<file path="src/rtl/alu_arbiter.sv">
// alu_arbiter: two-requester round-robin front end for the shared 8-bit ALU.
// Latches one request, runs the ALU for one cycle and holds a registered response.
`default_nettype none

module alu_arbiter #(
    parameter int WIDTH = 8
) (
    input  logic             clk,
    input  logic             rst,
    input  logic             req0_valid,
    input  logic [WIDTH-1:0] req0_a,
    input  logic [WIDTH-1:0] req0_b,
    input  logic [3:0]       req0_op,
    output logic             req0_ready,
    input  logic             req1_valid,
    input  logic [WIDTH-1:0] req1_a,
    input  logic [WIDTH-1:0] req1_b,
    input  logic [3:0]       req1_op,
    output logic             req1_ready,
    output logic             rsp_valid,
    input  logic             rsp_ready,
    output logic             rsp_id,
    output logic [WIDTH-1:0] rsp_result,
    output logic             rsp_carry,
    output logic             rsp_zero,
    output logic             rsp_err,
    output logic [WIDTH-1:0] alu_a,
    output logic [WIDTH-1:0] alu_b,
    output logic [3:0]       alu_select,
    output logic             alu_en,
    input  logic [WIDTH-1:0] alu_out,
    input  logic             alu_cout
);

    localparam logic [3:0] OP_ADD  = 4'h1;
    localparam logic [3:0] OP_SUB  = 4'h2;
    localparam logic [3:0] OP_NOTA = 4'h6;

    typedef enum logic [1:0] {
        S_IDLE = 2'd0,
        S_EXEC = 2'd1,
        S_RESP = 2'd2
    } state_t;

    state_t           state_q;
    logic             last_grant_q;
    logic [WIDTH-1:0] a_q, b_q;
    logic [3:0]       op_q;
    logic             id_q;
    logic             alu_en_q;
    logic             rsp_valid_q, rsp_id_q, rsp_carry_q, rsp_zero_q, rsp_err_q;
    logic [WIDTH-1:0] rsp_result_q;

    logic             grant_d;
    logic             accept_d;
    logic [WIDTH-1:0] a_d, b_d;
    logic [3:0]       op_d;

    function automatic logic op_supported(input logic [3:0] op);
        return (op >= OP_ADD) && (op <= OP_NOTA);
    endfunction

    // With both requesters valid, the one not served last time wins.
    always_comb begin
        grant_d = 1'b0;
        if (req0_valid && req1_valid) begin
            grant_d = ~last_grant_q;
        end else if (req1_valid) begin
            grant_d = 1'b1;
        end
    end

    assign req0_ready = (state_q == S_IDLE) && req0_valid && !grant_d;
    assign req1_ready = (state_q == S_IDLE) && req1_valid &&  grant_d;
    assign accept_d   = req0_ready || req1_ready;

    assign a_d  = grant_d ? req1_a  : req0_a;
    assign b_d  = grant_d ? req1_b  : req0_b;
    assign op_d = grant_d ? req1_op : req0_op;

    always_ff @(posedge clk) begin
        if (rst) begin
            state_q      <= S_IDLE;
            last_grant_q <= 1'b1;
            a_q          <= '0;
            b_q          <= '0;
            op_q         <= '0;
            id_q         <= 1'b0;
            alu_en_q     <= 1'b0;
            rsp_valid_q  <= 1'b0;
            rsp_id_q     <= 1'b0;
            rsp_result_q <= '0;
            rsp_carry_q  <= 1'b0;
            rsp_zero_q   <= 1'b0;
            rsp_err_q    <= 1'b0;
        end else begin
            case (state_q)
                S_IDLE: begin
                    if (accept_d) begin
                        a_q          <= a_d;
                        b_q          <= b_d;
                        op_q         <= op_d;
                        id_q         <= grant_d;
                        last_grant_q <= grant_d;
                        alu_en_q     <= op_supported(op_d);
                        state_q      <= S_EXEC;
                    end
                end
                S_EXEC: begin
                    alu_en_q    <= 1'b0;
                    rsp_valid_q <= 1'b1;
                    rsp_id_q    <= id_q;
                    // Flags come only from the registered capture of this cycle's ALU output.
                    if (op_supported(op_q)) begin
                        rsp_result_q <= alu_out;
                        rsp_carry_q  <= ((op_q == OP_ADD) || (op_q == OP_SUB)) && alu_cout;
                        rsp_zero_q   <= (alu_out == '0);
                        rsp_err_q    <= 1'b0;
                    end else begin
                        rsp_result_q <= '0;
                        rsp_carry_q  <= 1'b0;
                        rsp_zero_q   <= 1'b0;
                        rsp_err_q    <= 1'b1;
                    end
                    state_q <= S_RESP;
                end
                S_RESP: begin
                    if (rsp_ready) begin
                        rsp_valid_q <= 1'b0;
                        state_q     <= S_IDLE;
                    end
                end
                default: begin
                    state_q <= S_IDLE;
                end
            endcase
        end
    end

    assign alu_a      = a_q;
    assign alu_b      = b_q;
    assign alu_select = op_q;
    assign alu_en     = alu_en_q;
    assign rsp_valid  = rsp_valid_q;
    assign rsp_id     = rsp_id_q;
    assign rsp_result = rsp_result_q;
    assign rsp_carry  = rsp_carry_q;
    assign rsp_zero   = rsp_zero_q;
    assign rsp_err    = rsp_err_q;

endmodule

`default_nettype wire

</file>
<file path="config.mk">
export PLATFORM = asap7
export DESIGN_NAME = alu_arbiter
export DESIGN_NICKNAME = d
export VERILOG_FILES = /design/src/rtl/alu_arbiter.sv
export SDC_FILE = /design/constraint.sdc
export NUM_CORES = 1
export LEC_CHECK = 0
export BUFFER_PORTS_ARGS = -buffer_cell BUFx4_ASAP7_75t_R
export CAP_MARGIN = 25
export CELL_PAD_IN_SITES_DETAIL_PLACEMENT = 1
export CELL_PAD_IN_SITES_GLOBAL_PLACEMENT = 1
export CORE_ASPECT_RATIO = 0.75
export CORE_MARGIN = 1.5
export CORE_UTILIZATION = 34
export CORNER = TC
export CTS_BUF_LIST = BUFx4_ASAP7_75t_R
export DETAILED_ROUTE_END_ITERATION = 12
export MAX_ROUTING_LAYER = M5
export PLACE_DENSITY = 0.8
export SLEW_MARGIN = 10
export SYNTH_ARGS = -nofsm -noshare
export SYNTH_HDL_FRONTEND = slang
export SYNTH_SLANG_ARGS = --single-unit
</file>
<file path="constraint.sdc">
# times in ps, capacitances in fF
create_clock -name clk -period 200 [get_ports clk]
set_input_delay 10 -clock clk [delete_from_list [all_inputs] [get_ports clk]]
set_output_delay 10 -clock clk [all_outputs]
set_load 0.5 [all_outputs]
</file>
==> impl_metrics.ini <==
[cells_and_area]
drive_gt1_share_pct = 62.6
regArea_um2 = 11.1
finalNonFillerCells = 417
n_fill_cell = 594
multi_input_area_um2 = 14.2
fin_nets = 414
diodes = 0
syn2layout_area_growth_pct = 55.6

[floorplan]
io_pins = 90
die-area_um2 = 146
die_x_um = 13.5
core_area_um2 = 78.8
start_util_pct = 35.5
rows = 28
die_y_um = 10.9

[critical_path]
crit_path_end_kind = register
crit_required_ps = 251
path_max_fanout = 8
cp-start-kind = register
critPathKind = register to register
crit_arrival_ps = 281

[sta]
slew_headroom_pct = 87.2
hold_viol = 0
fmax_mhz = 4350
tns_ps = -592
worst_pin_slew_ps = 40.9
fin_hold_ws_ps = 5.90
fin_ws_ps = -30.0
grt_setup_unrepaired = yes
fin_crit_sh_pct = 115
drv_slew = 0
fin_crit_ps = 230
fin_skew_ps = 3.12
setup_violations = 29

[logic_synthesis]
yosysTopAreaCell = DFFHQNx1
synthArstFlopShare_pct = 0
synth_fp_nets = 282
synth_common_cells = AND2x2 (46), INVx1 (40), DFFHQNx1 (38), OA211x2 (25), OR3x1 (20)
synth_cell_types = 26
synth_top_area_share_pct = 39.6
syn-instance-count = 228
synth_most_common_cell = AND2x2
synthTopCellsByArea = DFFHQNx1 (40%), AND2x2 (14%), OA211x2 (10%)
synth_area_um2 = 28.0
ys_ff_latch = 38
synth.yosys.seq_area_share_pct = 39.6
avgSynthCellArea_um2 = 0.123
synth_ff_type = DFFHQNx1
yosys_warnings = 1

[power_and_ir_drop]
p_leak_nw = 44.0
p_per_area_nw_per_um2 = 14500
ir_drop_v = 0.00493

[outcome]
outcome = finished with violations
violations = negative setup slack

[clock_network]
cts_buffers = 5
clock_path_buffers = 2
cts_sinks = 38
clkTransAtPathRegs_ps = 25
tritoncts = done
htreeDepth = 2
cts_root_buffer = BUFx4
worstSkewPairLatency_ps = 55

[placed_design]
dp_hpwl_um = 627
io_buffers = 89
pre_cts_ws_ps = -31.5
place.gp.congestion = 0.521
place_inst = 383

[routing]
drtIter0Drc = 60
routed_wl_um = 838
routedWlPerCell_um = 2.01
vias = 2548
ant_nets = 0
dr.pass1.iters = 2
drc = 0
viasPerCell = 6.11

[hold_path]
min_path_type = input port to register

[flow_run]
max_cap_violations = 0

[global_route]
grt_pass1_vias = 2566
grt_pass1_wl_um = 1290
grt_overflow = 0
grtUsageTotal_pct = 8.99
grt_max_degree = 19
==> layout make-up <==
type / instances / area share [%]
Clock buffer: 6 / 1.41
Clock inverter: 2 / 0.268
Inverter: 41 / 4.16
Multi-Input combinational cell: 137 / 32.7
Sequential cell: 38 / 25.5
Tap cell: 56 / 3.76
Timing Repair Buffer: 137 / 32.2
==> critical path: stages, from the launching register on <==
cell	delay, ps
DFFHQNx1	61
BUFx3	22
OAI21x1	13
BUFx6f	26
BUFx12f	20
AND2x2	19
OR3x1	28
OA211x2	35
==> final timing paths <==
path | slack, ps | endpoint | cells past startpoint | startpoint
setup / recovery | -30 | alu_b[1] | 7 | last_grant_q
hold / removal | 6 | alu_select[3] | 4 | req0_op[3]
setup reg to reg | -30 | alu_b[1] | 7 | last_grant_q
hold reg to reg | 60 | rsp_err | 1 | rsp_err
==> sequential cells by signal, indices dropped and copies added, names as in the netlist <==
name          flops
alu_en            1
id_q              1
alu_select        4
rsp_err           1
last_grant_q      1
state_q           2
rsp_id            1
alu_b             8
rsp_valid         1
alu_a             8
rsp_zero          1
rsp_result        8
rsp_carry         1
==> metrics by stage <==
step | power, W | utilization, % | area [um2]
after global routing | 0.000653 | 55.2 | 43.5
after global placement | 0.000477 | 50.1 | 39.5
after floorplan | 0.000390 | - | 28.0
after CTS | 0.000633 | 54.9 | 43.3
final | 0.000632 | 55.2 | 43.5
after detailed placement | 0.000480 | 50.1 | 39.5
==> per-layer routing <==
metal	wire length (um)	share of wire, %	global-route usage, %	vias to the layer above
M1	-	-	-	1021
M2	355	42	16.3	1329
M3	358	43	12.3	144
M4	67	8.0	2.20	54
M5	56	6.7	3.15	0
M6	0	0	-	0
M7	0	0	-	-
==> kinds of logic after synthesis <==
family                 Yosys count  synth area share, %
AO/OA/AOI/OAI                   50                 21.4
AND/OR/NAND/NOR                 85                 27.0
XOR/XNOR                         1                0.574
buffers and inverters           54                 11.4
flip-flops                      38                 39.6
==> placed cells by master (no fill, tap or decap), drive strengths merged <==
cell / instances
OR5: 1
AO221: 1
AND2: 46
AND4: 2
AOI22: 1
AOI211: 3
AOI21: 1
XOR2: 1
AND5: 1
AO22: 8
NOR2: 3
OR3: 20
AND3: 4
DFFHQN: 38
BUF: 143
OR4: 2
OAI21: 2
OA21: 4
AO21: 5
NAND2: 7
OA211: 25
INV: 43
==> power by group <==
group	total, W	leakage [nW]	switching (W)	internal [W]
combinational	0.000231	34.6	0.0000833	0.000148
clock	0.000134	0.819	0.0000774	0.0000567
sequential	0.000267	8.54	0.0000105	0.000256
==> what timing repair did <==
| action | 4_1_cts | 5_1_grt |
|---|---|---|
| endpoints found under the setup margin | 30 | 34 |
| hold buffers | 13 | 0 |
| gates cloned | 3 | 0 |
| setup buffers | 10 | 0 |
| endpoints found under the hold margin | 14 | 0 |
| pin swaps | 9 | 1 |
| gates resized for setup | 18 | 4 |
Note: power is estimated with default switching activity, not from simulation.
